===== src/rtl/axi_pkg.sv =====
// rtl/axi_pkg.sv - shared AXI widths and packed channel payload types
package axi_pkg;

  localparam int ADDR_WIDTH = 32;
  localparam int DATA_WIDTH = 64;
  localparam int ID_WIDTH   = 4;
  localparam int STRB_WIDTH = DATA_WIDTH / 8;

  typedef enum logic [1:0] {
    RESP_OKAY   = 2'b00,
    RESP_EXOKAY = 2'b01,
    RESP_SLVERR = 2'b10,
    RESP_DECERR = 2'b11
  } resp_e;

  typedef struct packed {
    logic [ID_WIDTH-1:0]   id;
    logic [ADDR_WIDTH-1:0] addr;
    logic [7:0]            len;
    logic [2:0]            size;
    logic [1:0]            burst;
  } aw_chan_t;

  typedef struct packed {
    logic [DATA_WIDTH-1:0] data;
    logic [STRB_WIDTH-1:0] strb;
    logic                  last;
  } w_chan_t;

  typedef struct packed {
    logic [ID_WIDTH-1:0] id;
    resp_e               resp;
  } b_chan_t;

  typedef struct packed {
    logic [ID_WIDTH-1:0]   id;
    logic [ADDR_WIDTH-1:0] addr;
    logic [7:0]            len;
    logic [2:0]            size;
    logic [1:0]            burst;
  } ar_chan_t;

  typedef struct packed {
    logic [ID_WIDTH-1:0]   id;
    logic [DATA_WIDTH-1:0] data;
    resp_e                 resp;
    logic                  last;
  } r_chan_t;

endpackage


===== src/rtl/axi_fifo_ram.sv =====
// rtl/axi_fifo_ram.sv - FIFO storage: one synchronous write port, one asynchronous read port
module axi_fifo_ram #(
  parameter int DATA_WIDTH = axi_pkg::DATA_WIDTH,
  parameter int FIFO_DEPTH = 8,
  parameter int ADDR_W     = $clog2(FIFO_DEPTH)
) (
  input  logic                  i_clk,
  input  logic                  i_wr_en,
  input  logic [ADDR_W-1:0]     i_wr_addr,
  input  logic [DATA_WIDTH-1:0] i_wr_data,
  input  logic [ADDR_W-1:0]     i_rd_addr,
  output logic [DATA_WIDTH-1:0] o_rd_data
);

  // Contents are deliberately left unreset; valid data is tracked by the controller.
  logic [DATA_WIDTH-1:0] r_mem [FIFO_DEPTH];

  always_ff @(posedge i_clk) begin
    if (i_wr_en) r_mem[i_wr_addr] <= i_wr_data;
  end

  assign o_rd_data = r_mem[i_rd_addr];

endmodule


===== src/rtl/axi_sync_fifo.sv =====
// rtl/axi_sync_fifo.sv - single-clock valid/ready FIFO for one AXI channel payload
// Optional high-water mark and stall counter outputs are built when AXI_FIFO_STATS_EN is defined.
module axi_sync_fifo #(
  parameter int DATA_WIDTH   = axi_pkg::DATA_WIDTH,
  parameter int FIFO_DEPTH   = 8,
  parameter int FALL_THROUGH = 0,
  parameter int AF_THRESH    = FIFO_DEPTH - 1
) (
  input  logic                              clk_i,
  input  logic                              rst_ni,
  input  logic                              flush_i,
  input  logic                              s_valid_i,
  output logic                              s_ready_o,
  input  logic [DATA_WIDTH-1:0]             s_data_i,
  output logic                              m_valid_o,
  input  logic                              m_ready_i,
  output logic [DATA_WIDTH-1:0]             m_data_o,
  output logic [$clog2(FIFO_DEPTH+1)-1:0]   count_o,
  output logic                              almost_full_o
`ifdef AXI_FIFO_STATS_EN
  ,
  output logic [$clog2(FIFO_DEPTH+1)-1:0]   max_count_o,
  output logic [15:0]                       stall_cnt_o
`endif
);

  localparam int PTR_W = $clog2(FIFO_DEPTH);
  localparam int CNT_W = $clog2(FIFO_DEPTH + 1);
  localparam logic [CNT_W-1:0] FULL_CNT = CNT_W'(FIFO_DEPTH);
  localparam logic [CNT_W-1:0] AF_CNT   = CNT_W'(AF_THRESH);
  localparam logic             LP_FT    = (FALL_THROUGH != 0);

  logic             r_init;
  logic [PTR_W-1:0] r_wr_ptr;
  logic [PTR_W-1:0] r_rd_ptr;
  logic [CNT_W-1:0] r_count;

  logic                  w_empty, w_full;
  logic                  w_push, w_pop, w_bypass_valid, w_bypass;
  logic                  w_wr_en, w_rd_en;
  logic [DATA_WIDTH-1:0] w_rd_data;

  assign w_empty = (r_count == '0);
  assign w_full  = (r_count == FULL_CNT);

  // Ready never looks at m_ready_i, so a full FIFO refuses a push even while it is popping.
  assign s_ready_o = r_init && !flush_i && !w_full;
  assign w_push    = s_valid_i && s_ready_o;

  assign w_bypass_valid = LP_FT && w_empty && w_push;
  assign m_valid_o      = !flush_i && (!w_empty || w_bypass_valid);
  assign m_data_o       = (LP_FT && w_empty) ? s_data_i : w_rd_data;
  assign w_pop          = m_valid_o && m_ready_i;

  // A bypassed beat goes straight through, leaving pointers and count untouched.
  assign w_bypass = w_bypass_valid && m_ready_i;
  assign w_wr_en  = w_push && !w_bypass;
  assign w_rd_en  = w_pop && !w_bypass;

  always_ff @(posedge clk_i or negedge rst_ni) begin
    if (!rst_ni) begin
      r_init   <= 1'b0;
      r_wr_ptr <= '0;
      r_rd_ptr <= '0;
      r_count  <= '0;
    end else begin
      r_init <= 1'b1;
      if (flush_i) begin
        r_wr_ptr <= '0;
        r_rd_ptr <= '0;
        r_count  <= '0;
      end else begin
        if (w_wr_en) r_wr_ptr <= r_wr_ptr + 1'b1;
        if (w_rd_en) r_rd_ptr <= r_rd_ptr + 1'b1;
        r_count <= r_count + CNT_W'(w_wr_en) - CNT_W'(w_rd_en);
      end
    end
  end

  assign count_o       = r_count;
  assign almost_full_o = (r_count >= AF_CNT);

  axi_fifo_ram #(
    .DATA_WIDTH(DATA_WIDTH),
    .FIFO_DEPTH(FIFO_DEPTH),
    .ADDR_W    (PTR_W)
  ) u_ram (
    .i_clk    (clk_i),
    .i_wr_en  (w_wr_en),
    .i_wr_addr(r_wr_ptr),
    .i_wr_data(s_data_i),
    .i_rd_addr(r_rd_ptr),
    .o_rd_data(w_rd_data)
  );

`ifdef AXI_FIFO_STATS_EN
  logic [CNT_W-1:0] r_max_count;
  logic [15:0]      r_stall_cnt;

  always_ff @(posedge clk_i or negedge rst_ni) begin
    if (!rst_ni) begin
      r_max_count <= '0;
      r_stall_cnt <= '0;
    end else begin
      if (flush_i)                    r_max_count <= '0;
      else if (r_count > r_max_count) r_max_count <= r_count;
      if (s_valid_i && !s_ready_o && (r_stall_cnt != 16'hFFFF))
        r_stall_cnt <= r_stall_cnt + 16'd1;
    end
  end

  assign max_count_o = r_max_count;
  assign stall_cnt_o = r_stall_cnt;
`endif

  a_no_push_full: assert property (@(posedge clk_i) disable iff (!rst_ni) !(w_push && w_full));
  a_no_pop_empty: assert property (@(posedge clk_i) disable iff (!rst_ni) !(w_rd_en && w_empty));
  a_count_range:  assert property (@(posedge clk_i) disable iff (!rst_ni) r_count <= FULL_CNT);

endmodule


===== config.mk =====
export PLATFORM = asap7
export DESIGN_NAME = axi_sync_fifo
export DESIGN_NICKNAME = d
export VERILOG_FILES = /design/src/rtl/axi_pkg.sv /design/src/rtl/axi_fifo_ram.sv /design/src/rtl/axi_sync_fifo.sv
export SDC_FILE = /design/constraint.sdc
export NUM_CORES = 1
export LEC_CHECK = 0
export ABC_AREA = 1
export BUFFER_PORTS_ARGS = -buffer_cell BUFx3_ASAP7_75t_R
export CORE_MARGIN = 1.5
export CORE_UTILIZATION = 50
export CORNER = TC
export CTS_BUF_LIST = BUFx4_ASAP7_75t_R BUFx8_ASAP7_75t_R
export DETAILED_ROUTE_END_ITERATION = 12
export PLACE_DENSITY = 0.72
export SYNTH_ARGS = -nofsm -noshare
export SYNTH_HDL_FRONTEND = slang
export SYNTH_HIERARCHICAL = 1
export SYNTH_MINIMUM_KEEP_SIZE = 0
export SYNTH_SLANG_ARGS = --single-unit

===== constraint.sdc =====
# times in ps, capacitances in fF
create_clock -name clk_i -period 315 [get_ports clk_i]
set_input_delay 15.75 -clock clk_i [delete_from_list [all_inputs] [get_ports clk_i]]
set_output_delay 15.75 -clock clk_i [all_outputs]
set_load 5 [all_outputs]

* Word-level counts from Yosys, hierarchy flattened
Memory sizes are Yosys's and may differ from the RTL's.
Index checks and enable logic that the tools add are counted.
** Storage, ports and cells
- Flip-flop bits (word level) :: 11
- Memory bits (writable) :: 512
- Memories :: 1
- Logic and storage cells :: 29
** Operators by class
- Equal/unequal tests :: 1
- Add/sub/neg operators :: 4
- Mux-type cells :: 7
- Reductions and logical operators :: 11
- Order comparisons :: 1
** Memory list
- u_ram.r_mem :: words 8, width 64, read ports 1, clocked after Yosys merged registers in 0, wr ports 1, line axi_fifo_ram.sv:16 : logic [DATA_WIDTH-1:0] r_mem [FIFO_DEPTH];
** Operators by type and width (count)
- $mux W3 :: 4
- $add A3 B1 Y3 const B :: 2
- $logic_and A1 B1 Y1 :: 5
- $add A4 B1 Y4 :: 1
- $eq A4 B4 Y1 const B :: 1
- $ge A4 B3 Y1 const B :: 1
- $logic_not A4 Y1 :: 1
- $mux W4 :: 1
- $reduce_bool A2 Y1 :: 2
- $sub A4 B1 Y4 :: 1
- $logic_not A1 Y1 :: 3
- $mux W1 :: 2

* Depth between registers and ports, before layout
Gate-level depths: netlist of the first run.
- Word-level depth :: 7
- Mapped depth :: 12
- Depth with buffers taken out :: 10

* Cells and area by module
Netlist of the first run, hierarchy kept.
** Modules (own cells, without submodules)
- axi_fifo_ram :: area an instance 378.541 µm², instances 1, cells each 3045
- axi_sync_fifo :: area an instance 10.337 µm², instances 1, cells each 79

* Worst setup path before layout of the first run
Ideal clock, no wire load.
- Path kind :: reg2reg
- From :: register r_count[0], in the netlist count_o[0]
- To :: memory u_ram.r_mem[2][57]
- Library setup time :: 17.5 ps
- Data required time :: 297.5 ps
- Clock period less this slack :: 361.5 ps
- Path slack :: -46.5 ps
- Stages on the path, launching flop included :: 13
- Data arrival time :: 344.0 ps
- Cell sequence :: DFFASRHQNx1 > INVx3 > NOR2x1 > AOI21x1 > NAND2x2 > INVx2 > INVx2 > NOR2x2 > NAND2x1 > BUFx6f > BUFx4f > NAND2x1 > OA21x2
** Between the ends
- Longest elaborated chain between the ends :: 6
** RTL lines
- start, declared :: line axi_sync_fifo.sv:36 : logic [CNT_W-1:0] r_count;
- start signal, assigned :: line axi_sync_fifo.sv:75 : r_count <= r_count + CNT_W'(w_wr_en) - CNT_W'(w_rd_en);
- $eq A4 B4 Y1 :: line axi_sync_fifo.sv:44 : assign w_full = (r_count == FULL_CNT);
- $logic_not A1 Y1 :: line axi_sync_fifo.sv:47 : assign s_ready_o = r_init && !flush_i && !w_full;
- $logic_and A1 B1 Y1 :: line axi_sync_fifo.sv:47
- net s_ready_o :: line axi_sync_fifo.sv:13 : output logic s_ready_o,
- $logic_and A1 B1 Y1 :: line axi_sync_fifo.sv:48 : assign w_push = s_valid_i && s_ready_o;
- net w_push :: line axi_sync_fifo.sv:39 : logic w_push, w_pop, w_bypass_valid, w_bypass;
- $mux W1 :: line axi_fifo_ram.sv:19 : if (i_wr_en) r_mem[i_wr_addr] <= i_wr_data;
- $mux W1 (not written as such) :: line axi_fifo_ram.sv:19
- end, declared :: line axi_fifo_ram.sv:16
The timed path passes the listed nets, and every way through them passes these cells.

* Final worst setup path of the first run
- From :: register r_rd_ptr[0]
- To :: output m_data_o[17]
** Between the ends
- Longest elaborated chain between the ends :: 1
** RTL lines
- start, declared :: line axi_sync_fifo.sv:35 : logic [PTR_W-1:0] r_rd_ptr;
- start signal, assigned :: line axi_sync_fifo.sv:74 : if (w_rd_en) r_rd_ptr <= r_rd_ptr + 1'b1;
- $mem_v2 Z8 W64
- end, declared :: line axi_sync_fifo.sv:17 : output logic [DATA_WIDTH-1:0] m_data_o,
Every way passes these cells.

==> summary.md, run 1 <==
| Metric | Value |
|---|---|
| GR Overflow Total | `0` |
| Routed vias/inst | `7.06` |
| Ys async rst share | `2.10%` |
| Startpoint Class | `flop` |
| Leakage | `561 nW` |
| Core Area | `767 um^2` |
| Worst path required time | `299 ps` |
| IO buf count | `between 100 and 150` |
| Combinational share of power | `43.5%` |
| Failing checks | `negative setup slack` |
| Slowest CP cell | `DFFASRHQNx1` |
| Hold Crit Class | `input port to flop` |
| Tot Pwr | `7.57 mW` |
| Crit. Startpoint | `r_rd_ptr[0]` |
| Worst r2r path cells | `12` |
| Area leader, netlist | `DFFHQNx1` |
| Top cell type's share of synthesized area | `38.4%` |
| # fillers | `around 3500` |
| Yosys reg bits | `around 520` |
| RePlAce Congestion | `~0.55` |
| Setup Skew | `between 7 and 8 ps` |
| Clock Tree Buf Depth | `3` |
| Final setup viols | `398` |
| Number of global-route vias before repair | `25300` |
| Worst Hold Path Cells | `5` |
| Stages on the worst setup path | `8` |
| Inst Count DP | `3463` |
| Max-cap violations | `0` |
| Commonest non-fill, non-tap cell in the layout | `DFFHQNx1` |
| First-pass DRT Iterations | `4` |
| Overall Global Routing Usage | `a little over a tenth` |
| Synth Cell Area | `389 um^2` |
| R2r setup slk | `-18 ps` |
| Outcome | `complete, but fails checks` |
| Buf+Inv Stages, Crit Path | `4` |
| CP endpoint kind | `primary output` |
| Cells after Synth | `3124` |
| Final period util | `118%` |
| Ports | `between 100 and 150` |
| CTS root buf | `BUFx8` |
| Rel. slew slack | `63.6%` |
| Worst slew pin tran | `116 ps` |
| CP max FO | `38` |
| Synth area leaders | `DFFHQNx1 38%, NAND2x1 10%, NOR2x1 8.7%` |
| Int Pwr | `4.95 mW` |
| Antenna viol nets, final | `0` |
| # DRC | `0` |
| CTS tree | `done` |
| Syn avg cell area | `approximately 0.12 um^2` |
| Crit Path Class | `flop to primary output` |
| Largest net degree at the start of global routing | `45` |
| Capturing point of the worst reg2reg path | `u_ram/r_mem[4][51]` |
| Final hold viol count | `0` |
| RSZ-0062 raised after global routing | `yes` |
| Clock transition at path regs | `approximately 15 ps` |
| Sw Pwr | `around 2.6 mW` |
| # H-tree levels | `3` |
| Crit-path max cell delay | `approximately 59 ps` |
| Crit path to | `m_data_o[17]` |
| Ant diodes | `0` |
| Die area | `954 um^2` |
| Ys flop type | `DFFHQNx1` |
| Setup WS post-layout | `-57.0 ps` |
| Fin util | `~64%` |
| DIE HEIGHT | `a little over 30 um` |
| Part of the power in registers | `33.2%` |
| Clock insertion delay at the later pin of the skew report | `90 ps` |
| CTS Buf Count | `66` |
| Min cycle time layout | `372 ps` |
| R2R Path Start | `count_o[0]` |
| Share of layout cells above drive strength 1 | `44.4%` |
| Initial Utilization | `50.7%` |
| Nets | `3703` |
| Final WL | `9.52 mm` |
| Arr. time, crit path | `about 360 ps` |
| Delay-heaviest family, CP | `buffers and inverters` |
| DR vias | `27800` |
| Final Slew Violations | `0` |
| Fin cells | `3933` |
| Sequential share of the synthesized area | `39.5%` |
| Layout overhead on the synthesized area | `26.4%` |
| Global-route wire length before repair | `13.2 mm` |
| PD cells | `15400 mW/mm^2` |
| Commonest cells after routing, fill and taps aside | `512 x DFFHQNx1, 333 x INVx1, 312 x NAND2x1, 260 x OAI21x1, 260 x OA21x2` |
| Std-Cell Rows | `102` |
| Clock network power share | `a little under a quarter` |
| Detail-routed net length per standard cell | `2.42 um` |
| Net Sw Frac | `between 30% and 40%` |
| Die width | `30.9 um` |
| DP HPWL | `5.23 mm` |
| Post-synth cell types | `34` |
| YS warnings | `33` |
| Crit path cell chain | `BUFx6f, INVx5, BUFx24, AND2x2, NOR2x1, OAI21x1, NAND2x1, BUFx3` |
| Peak supply drop | `7.85 mV` |
| Fmax | `2.69 GHz` |
| Clock Sinks | `roughly 520` |
| Post-route setup TNS | `-5229 ps` |
| DRT iter0 DRCs | `approximately 430` |
==> per-stage QoR <==
step	hold slack, ps	instance area (um^2)	setup WS, ps
3_5_place_dp	15.9	416	-3.25
3_3_place_gp	15.4	416	3.66
5_1_grt	1.76	491	-75.3
6_report	7.72	491	-57.0
2_1_floorplan	-5.41	406	-35.9
4_1_cts	0.0854	463	-53.7
==> cell families (layout without fill, tap and decap cells) <==
group	Yosys count	in the layout	share of synthesized area [%]
buffers and inverters	557	1099	10.3
DFF	523	523	39.5
xor gates and xnor gates	2	2	0.0862
AOI/OAI and AO/OA	909	909	24.4
adders and majority gates	1	1	0.0525
and+or+nand+nor	1131	1131	25.7
other	1	12	0.0112
==> layout make-up <==
| class | instances | area [um^2] | area share [%] |
|---|---|---|---|
| well taps | 256 | 7.46 | 1.52 |
| tie cells | 12 | 0.525 | 0.107 |
| clock buffers | 108 | 17.3 | 3.52 |
| repair inverters | 3 | 0.510 | 0.104 |
| repair buffers | 639 | 82.2 | 16.7 |
| clock inverters | 4 | 0.277 | 0.0564 |
| flip-flops and latches | 523 | 153 | 31.2 |
| inverters | 345 | 15.6 | 3.18 |
| multi-input cells | 2043 | 214 | 43.6 |
==> power by group through the flow <==
stage	logic (mW)	clock network (mW)	registers [mW]
after floorplan	2.34	0	2.56
after global placement	2.85	0	2.57
after detailed placement	2.87	0	2.58
after CTS	3.22	1.76	2.51
after global routing	3.42	1.83	2.52
final	3.29	1.76	2.52
==> worst min path at each step <==
stage	endpoint	from	slack, ps
2_1_floorplan	count_o[0]	rst_ni	-5
3_3_place_gp	count_o[0]	rst_ni	15
3_5_place_dp	r_init	rst_ni	16
4_1_cts	u_ram/r_mem[6][5]	s_data_i[5]	0.09
5_1_grt	u_ram/r_mem[1][53]	s_data_i[53]	2
6_report	u_ram/r_mem[6][5]	s_data_i[5]	8
==> Yosys cell counts (3+ instances only) <==
master,n
DFFHQNx1,512
NAND2x1,458
NOR2x1,388
INVx1,337
OA21x2,260
OAI21x1,260
AO21x1,250
AND2x2,131
AOI21x1,129
OR2x2,128
BUFx3,112
BUFx6f,30
BUFx12f,25
BUFx2,25
BUFx4f,16
DFFASRHQNx1,11
AO21x2,10
INVx2,6
NAND2x2,5
NOR2x2,5
AND2x4,4
AND3x1,4
BUFx4,3
OR3x1,3
==> worst register-to-register path: stages, from the launching register on <==
cell,delay [ps]
DFFASRHQNx1,68
INVx3,12
NOR2x1,13
AOI21x1,19
NAND2x2,20
INVx3,14
INVx3,11
NOR2x2,21
NAND2x2,45
BUFx12f,36
BUFx12f,28
NOR2x2,14
AO21x1,25
==> flip-flops by register name, summed over array words and instances (netlist names) <==
name / count
r_wr_ptr: 3
r_init: 1
count_o: 4
r_rd_ptr: 3
u_ram/r_mem: 512
==> metal layers <==
| layer | part of all wire [%] | routed length [um] | global-route usage [%] |
|---|---|---|---|
| M7 | 0.042 | 4 | 0 |
| M6 | 0 | 0 | 0 |
| M5 | 2.1 | 197 | 1.71 |
| M4 | 8.4 | 801 | 1.98 |
| M3 | 50 | 4790 | 22.3 |
| M2 | 39 | 3720 | 24.9 |
==> timing repair <==
| item | 4_1_cts | 5_1_grt |
|---|---|---|
| setup buffers | 16 | 44 |
| gates resized for setup | 149 | 325 |
| hold buffers | 219 | 0 |
| pin swaps | 28 | 48 |
| setup endpoints to repair | 99 | 399 |
| endpoints found under the hold margin | 531 | 0 |
| cloned | 34 | 53 |
No activity file was read; power rests on OpenSTA's default activity.
==> run 2, diff against run 1 <==
- PLACE_DENSITY: 0.72 -> 0.8
==> run 2 against run 1 <==
  * The run still ends with negative setup slack unresolved
  * Global-route usage decreased by 0.38 points
  * Design area decreased by 0.23%
  * Combinational power increased by 5%
  * Clock skew increased by 1.0 ps
  * Die area unchanged
  * Power increased by 0.84%
  * Register-to-register slack about the same
  * First-iteration DRC count increased by 3.9%
  * Critical path type unchanged
  * Critical path depth unchanged
==> summary.md, run 2 (synthesized netlist as in run 1, its figures left out) <==
| Metric | Value |
|---|---|
| Setup Skew | `8.46 ps (was 7.45 ps)` |
| Crit. Startpoint | `r_rd_ptr[1] (was r_rd_ptr[0])` |
| Crit path cell chain | `INVx3, INVx8, BUFx16f, OAI21x1, NOR2x1, OAI21x1, NAND2x1, BUFx3 (was BUFx6f, INVx5, BUFx24, AND2x2, NOR2x1, OAI21x1, NAND2x1, BUFx3)` |
| Worst hold margin | `7.62 ps (was 7.72 ps)` |
| Setup WS post-layout | `-60.9 ps (was -57.0 ps)` |
| Final setup viols | `223 (was 398)` |
| Crit-path max cell delay | `68 ps (was 59 ps)` |
| Register area | `153 um^2 (unchanged)` |
| Layout overhead on the synthesized area | `26.1% (was 26.4%)` |
| Routed vias/inst | `6.95 (was 7.06)` |
| CTS Buf Count | `61 (was 66)` |
| GR Overflow Total | `0 (unchanged)` |
| Leakage | `550 nW (was 561 nW)` |
| Slowest CP cell | `DFFASRHQNx1 (unchanged)` |
| Number of flip-flops under the largest register name | `512 (unchanged)` |
| Largest register by flop count | `u_ram/r_mem (unchanged)` |
| Peak supply drop | `7.46 mV (was 7.85 mV)` |
| DRT iter0 DRCs | `451 (was 434)` |
| Clock Sinks | `523 (unchanged)` |
| M2 wire length | `3.65 mm (was 3.72 mm)` |
| Failing checks | `negative setup slack (unchanged)` |
| Die area | `954 um^2 (unchanged)` |
| Global-route wire length before repair | `12.9 mm (was 13.2 mm)` |
| Crit Path Class | `flop to primary output (unchanged)` |
| Min cycle time layout | `376 ps (was 372 ps)` |
| WL M3 | `4.56 mm (was 4.79 mm)` |
| Delay-heaviest family, CP | `buffers and inverters (unchanged)` |
| Worst r2r path cells | `10 (was 12)` |
| Commonest cells after routing, fill and taps aside | `512 x DFFHQNx1, 334 x INVx1, 325 x NAND2x1, 271 x BUFx2 (was 512 x DFFHQNx1, 333 x INVx1, 312 x NAND2x1, 260 x OAI21x1, 260 x OA21x2)` |
| Final hold viol count | `0 (unchanged)` |
| Startpoint Class | `flop (unchanged)` |
| Buf+Inv Stages, Crit Path | `4 (unchanged)` |
| RePlAce Congestion | `0.542 (was 0.550)` |
| RSZ-0062 raised after global routing | `yes (unchanged)` |
| # H-tree levels | `2 (was 3)` |
| First-pass DRT Iterations | `4 (unchanged)` |
| Stages on the worst setup path | `8 (unchanged)` |
| Clock insertion delay at the later pin of the skew report | `94 ps (was 90 ps)` |
| Largest net degree at the start of global routing | `68 (was 45)` |
| CTS tree | `done (unchanged)` |
| Number of global-route vias before repair | `24900 (was 25300)` |
| DP HPWL | `5.00 mm (was 5.23 mm)` |
| Fin util | `63.9% (was 64.0%)` |
| Initial Utilization | `50.7% (unchanged)` |
| Detail-routed net length per standard cell | `2.32 um (was 2.42 um)` |
| Fmax | `2.66 GHz (was 2.69 GHz)` |
| # fillers | `3437 (was 3546)` |
| DR vias | `27600 (was 27800)` |
| Final WL | `9.22 mm (was 9.52 mm)` |
| Hold Crit Class | `input port to flop (unchanged)` |
| Fin cells | `3973 (was 3933)` |
| R2R Path Start | `count_o[0] (unchanged)` |
| Worst path required time | `299 ps (about the same)` |
| CP max FO | `36 (was 38)` |
| Fin area | `490 um^2 (was 491 um^2)` |
| # DRC | `0 (unchanged)` |
| Cell repeated most along the worst path | `OAI21x1` |
| Antenna viol nets, final | `0 (unchanged)` |
| Max-cap violations | `0 (unchanged)` |
| Final Slew Violations | `0 (unchanged)` |
| Clock transition at path regs | `16 ps (was 15 ps)` |
| CTS root buf | `BUFx8 (unchanged)` |
| DR WL M4 | `783 um (was 801 um)` |
| Arr. time, crit path | `360 ps (was 356 ps)` |
| Dpl cell area | `415 um^2 (was 416 um^2)` |
| Die width | `30.9 um (unchanged)` |
| Clock Tree Buf Depth | `3 (unchanged)` |
| Worst Hold Path Cells | `5 (unchanged)` |
| Final period util | `119% (was 118%)` |
| Commonest non-fill, non-tap cell in the layout | `DFFHQNx1 (unchanged)` |
| Ports | `140 (unchanged)` |
| Hold Startpoint | `s_data_i[24] (was s_data_i[5])` |
| PD cells | `15600 mW/mm^2 (was 15400 mW/mm^2)` |
| CP endpoint kind | `primary output (unchanged)` |
| Worst slew pin tran | `127 ps (was 116 ps)` |
| Share of layout cells above drive strength 1 | `43.7% (was 44.4%)` |
| Nets | `3739 (was 3703)` |
| Inst Count DP | `3445 (was 3463)` |
| Overall Global Routing Usage | `10.1% (was 10.5%)` |
| Core Area | `767 um^2 (unchanged)` |
| Outcome | `complete, but fails checks (unchanged)` |
| Std-Cell Rows | `102 (unchanged)` |
| Rel. slew slack | `60.3% (was 63.6%)` |
| DIE HEIGHT | `30.9 um (unchanged)` |
| Multi-input combinational cell area | `212 um^2 (was 214 um^2)` |
| IO buf count | `139 (unchanged)` |
| Ant diodes | `0 (unchanged)` |
==> run 2: tightest hold or removal path, delay by kind of cell <==
family | cells | cell delay, ps
buffers and inverters | 4 | 72
AO/OA/AOI/OAI | 1 | 24
==> run 2: worst paths after layout <==
path / slack (ps) / to
max: -61 / m_data_o[36]
min: 8 / u_ram/r_mem[6][24]
max reg2reg: -19 / u_ram/r_mem[7][18]
min reg2reg: 65 / u_ram/r_mem[2][20]
min in group asynchronous: 15 / r_wr_ptr[1]
max in group asynchronous: 277 / r_rd_ptr[0]
==> run 2: metrics by stage <==
stage | setup TNS [ps] | setup WS [ps] | total power [mW]
final | -4128 | -60.9 | 7.63
after global routing | -8208 | -74.8 | 7.85
after CTS | -3248 | -57.8 | 7.50
after detailed placement | -7.83 | -1.73 | 5.43
after global placement | 0 | 3.46 | 5.41
after floorplan | -16200 | -35.9 | 4.91
==> run 2: final cells by class <==
class	count	area share, %
multi-input combinational	2043	43.2
tie	12	0.107
timing repair buffer	681	17.2
timing repair inverter	2	0.0476
clock buffer	89	3.04
clock inverter	22	0.401
tap	256	1.52
inverter	345	3.17
sequential	523	31.3
==> run 2: metal layers <==
layer | track usage, % | part of all wire (%)
M2 | 24.3 | 40
M6 | 0 | 0
M4 | 1.92 | 8.5
M5 | 1.97 | 2.4
M7 | 0 | 0
M3 | 21.0 | 49
==> run 2: what timing repair did <==
item	CTS	global route
cloned	33	58
pin swaps	47	75
setup buffers	23	38
resized for setup	154	227
hold endpoints to repair	533	0
hold buffers	273	0
setup endpoints to repair	92	349
==> run 2: where the power goes <==
| part | leakage (nW) | internal (mW) | switching (mW) |
|---|---|---|---|
| clock | 21.9 | 0.929 | 0.745 |
| sequential | 113 | 2.37 | 0.134 |
| combinational | 415 | 1.65 | 1.80 |
==> run 3, diff against run 2 <==
- PLACE_DENSITY: 0.8 -> 0.77
- clock period: 315 -> 350 ps (I/O delays scaled with it)
==> run 3 against run 2 <==
  * The flow still finishes with violations (negative setup slack)
  * Design area is 7.4% lower
  * Via count fell by 5.2%
  * Critical path depth is the same
  * Die area stayed put
  * Largest power group unchanged
  * Clock power decreased by 5%
  * Highest routed layer unchanged
  * Count of clock-buffer cells in the layout rose by 20
  * Critical path type unchanged
  * Setup slack improved by 39 ps
  * Hold slack better by 1.2 ps
  * Flip-flop and latch count is the same
  * Final cell count down 2.9%
  * First-iteration DRC count shrank 18%
  * Power is 13% lower
==> summary.md, run 3 (synthesized netlist as in run 1, its figures left out) <==
| Metric | Value |
|---|---|
| CP endpoint kind | `primary output (unchanged)` |
| Setup Skew | `7.43 ps (was 8.46 ps)` |
| DR vias | `26200 (was 27600)` |
| Worst slew pin tran | `175 ps (was 127 ps)` |
| Final WL | `8.07 mm (was 9.22 mm)` |
| Slowest CP cell | `DFFASRHQNx1 (unchanged)` |
| M2 wire length | `3.36 mm (was 3.65 mm)` |
| First-pass DRT Iterations | `4 (unchanged)` |
| Routed vias/inst | `6.79 (was 6.95)` |
| Clock Tree Buf Depth | `3 (unchanged)` |
| DRT iter0 DRCs | `370 (was 451)` |
| Failing checks | `negative setup slack (unchanged)` |
| Startpoint Class | `flop (unchanged)` |
| Die width | `30.9 um (unchanged)` |
| Commonest cells after routing, fill and taps aside | `512 x DFFHQNx1, 435 x NAND2x1, 387 x NOR2x1, 334 x INVx1 (was 512 x DFFHQNx1, 334 x INVx1, 325 x NAND2x1, 271 x BUFx2)` |
| Clock Sinks | `523 (unchanged)` |
| Die area | `954 um^2 (unchanged)` |
| Setup WS pre-CTS | `5.13 ps (was -1.73 ps)` |
| Hold Crit Class | `input port to flop (unchanged)` |
| Largest register by flop count | `u_ram/r_mem (unchanged)` |
| GR Overflow Total | `0 (unchanged)` |
| Number of global-route vias before repair | `24000 (was 24900)` |
| Largest net degree at the start of global routing | `73 (was 68)` |
| Register area | `153 um^2 (unchanged)` |
| Final period util | `106%` |
| Antenna viol nets, final | `0 (unchanged)` |
| Rel. slew slack | `45.2% (was 60.3%)` |
| Worst path required time | `333 ps (was 299 ps)` |
| CP max FO | `19 (was 36)` |
| Detail-routed net length per standard cell | `2.09 um (was 2.32 um)` |
| # DRC | `0 (unchanged)` |
| Setup WS post-layout | `-21.8 ps (was -60.9 ps)` |
| CTS tree | `done (unchanged)` |
| Max-cap violations | `0 (unchanged)` |
| Number of flip-flops under the largest register name | `512 (unchanged)` |
| PD cells | `14600 mW/mm^2 (was 15600 mW/mm^2)` |
| Commonest non-fill, non-tap cell in the layout | `DFFHQNx1 (unchanged)` |
| IO buf count | `139 (unchanged)` |
| CTS Buf Count | `67 (was 61)` |
| Ports | `140 (unchanged)` |
| Share of layout cells above drive strength 1 | `34.9% (was 43.7%)` |
| Nets | `3623 (was 3739)` |
| Clock insertion delay at the later pin of the skew report | `90 ps (was 94 ps)` |
| Final setup viols | `93 (was 223)` |
| Std-Cell Rows | `102 (unchanged)` |
| Overall Global Routing Usage | `9.48% (was 10.1%)` |
| Core Area | `767 um^2 (unchanged)` |
| Clock transition at path regs | `15 ps (was 16 ps)` |
| Global-route wire length before repair | `12.0 mm (was 12.9 mm)` |
| WL M3 | `3.88 mm (was 4.56 mm)` |
| Crit path cell chain | `INVx4, BUFx6f, BUFx24, OR2x2, AOI21x1, OAI21x1, NAND2x1, BUFx3 (was INVx3, INVx8, BUFx16f, OAI21x1, NOR2x1, OAI21x1, NAND2x1, BUFx3)` |
| RSZ-0062 raised after global routing | `yes (unchanged)` |
| Multi-input combinational cell area | `197 um^2 (was 212 um^2)` |
| Crit-path max cell delay | `70 ps (was 68 ps)` |
| Ant diodes | `0 (unchanged)` |
| Final hold viol count | `0 (unchanged)` |
| Fmax | `2.69 GHz` |
| DR WL M4 | `621 um (was 783 um)` |
| DP HPWL | `4.42 mm (was 5.00 mm)` |
| CTS root buf | `BUFx8 (unchanged)` |
| Final Slew Violations | `0 (unchanged)` |
| # H-tree levels | `3 (was 2)` |
| Outcome | `complete, but fails checks (unchanged)` |
| DIE HEIGHT | `30.9 um (unchanged)` |
| Min cycle time layout | `roughly 370 ps` |
| Arr. time, crit path | `354 ps (was 360 ps)` |
| Layout overhead on the synthesized area | `16.8% (was 26.1%)` |
| Tot Pwr | `6.64 mW (was 7.63 mW)` |
| Peak supply drop | `6.97 mV (was 7.46 mV)` |
| Initial Utilization | `50.7% (unchanged)` |
| Crit Path Class | `flop to primary output (unchanged)` |
| Leakage | `479 nW (was 550 nW)` |
| # fillers | `3770 (was 3437)` |
| RePlAce Congestion | `0.539 (was 0.542)` |
run 3: cell types whose count changed in the layout (fill, tap and decap cells not counted), sizes merged:
cell,previous run,this run
INV,367,355
BUF,770,666
CKINVDC,2,1
run 3: worst paths after layout:
kind	depth (start not counted)	from	slack [ps]	end
max	8	r_rd_ptr[0]	-22	m_data_o[62]
min	5	s_data_i[61]	9	u_ram/r_mem[5][61]
max reg2reg	10	count_o[0]	-10	u_ram/r_mem[1][55]
min reg2reg	2	u_ram/r_mem[2][36]	65	u_ram/r_mem[2][36]
max in group asynchronous	8	rst_ni	283	count_o[3]
min in group asynchronous	7	rst_ni	12	r_rd_ptr[0]
run 3: repair_timing:
item,4_1_cts,5_1_grt
setup buffers,11,35
hold buffers,254,0
setup endpoints to repair,64,213
gates resized for setup,77,59
pin swaps,17,31
endpoints found under the hold margin,533,0
cloned,19,18
run 3: worst max-delay path: cells and delay by family, from the launching register on:
kind | cells | cell delay (ps)
and+or+nand+nor | 2 | 50
DFF | 1 | 70
AOI/OAI and AO/OA | 2 | 25
buffers and inverters | 4 | 111
run 3: through the flow:
| stage | hold WS [ps] | TNS (ps) | instances | instance area (um^2) | utilization, % |
|---|---|---|---|---|---|
| after floorplan | -3.66 | -181 | 3135 | 390 | - |
| after global placement | 17.4 | 0 | 3407 | 399 | 52.0 |
| after detailed placement | 17.3 | 0 | 3407 | 399 | 52.0 |
| after CTS | 0.258 | -1306 | 3807 | 444 | 57.8 |
| after global routing | 2.35 | -2551 | 3856 | 454 | 59.2 |
| final | 8.80 | -1046 | 3856 | 454 | 59.2 |
run 3: final cells by class:
type,instances,area share [%]
sequential,523,33.8
inverter,345,3.46
clock buffer,109,3.80
timing repair inverter,4,0.116
tap,256,1.64
multi-input combinational,2043,43.3
tie,12,0.116
timing repair buffer,557,13.6
clock inverter,7,0.112
run 3: metal layers:
| metal | vias to the layer above | share of wire (%) | global-route usage (%) |
|---|---|---|---|
| M7 | - | 0 | 0 |
| M6 | 0 | 0 | 0 |
| M5 | 0 | 2.6 | 2.16 |
| M4 | 198 | 7.7 | 1.79 |
| M3 | 1182 | 48 | 19.1 |
| M2 | 14200 | 42 | 23.1 |
| M1 | 10600 | - | - |
run 3: power breakdown:
group	internal [mW]	total [mW]	switching, mW
combinational	1.30	2.83	1.52
sequential	2.14	2.24	0.0979
clock	0.939	1.58	0.641
total	4.38	6.64	2.26
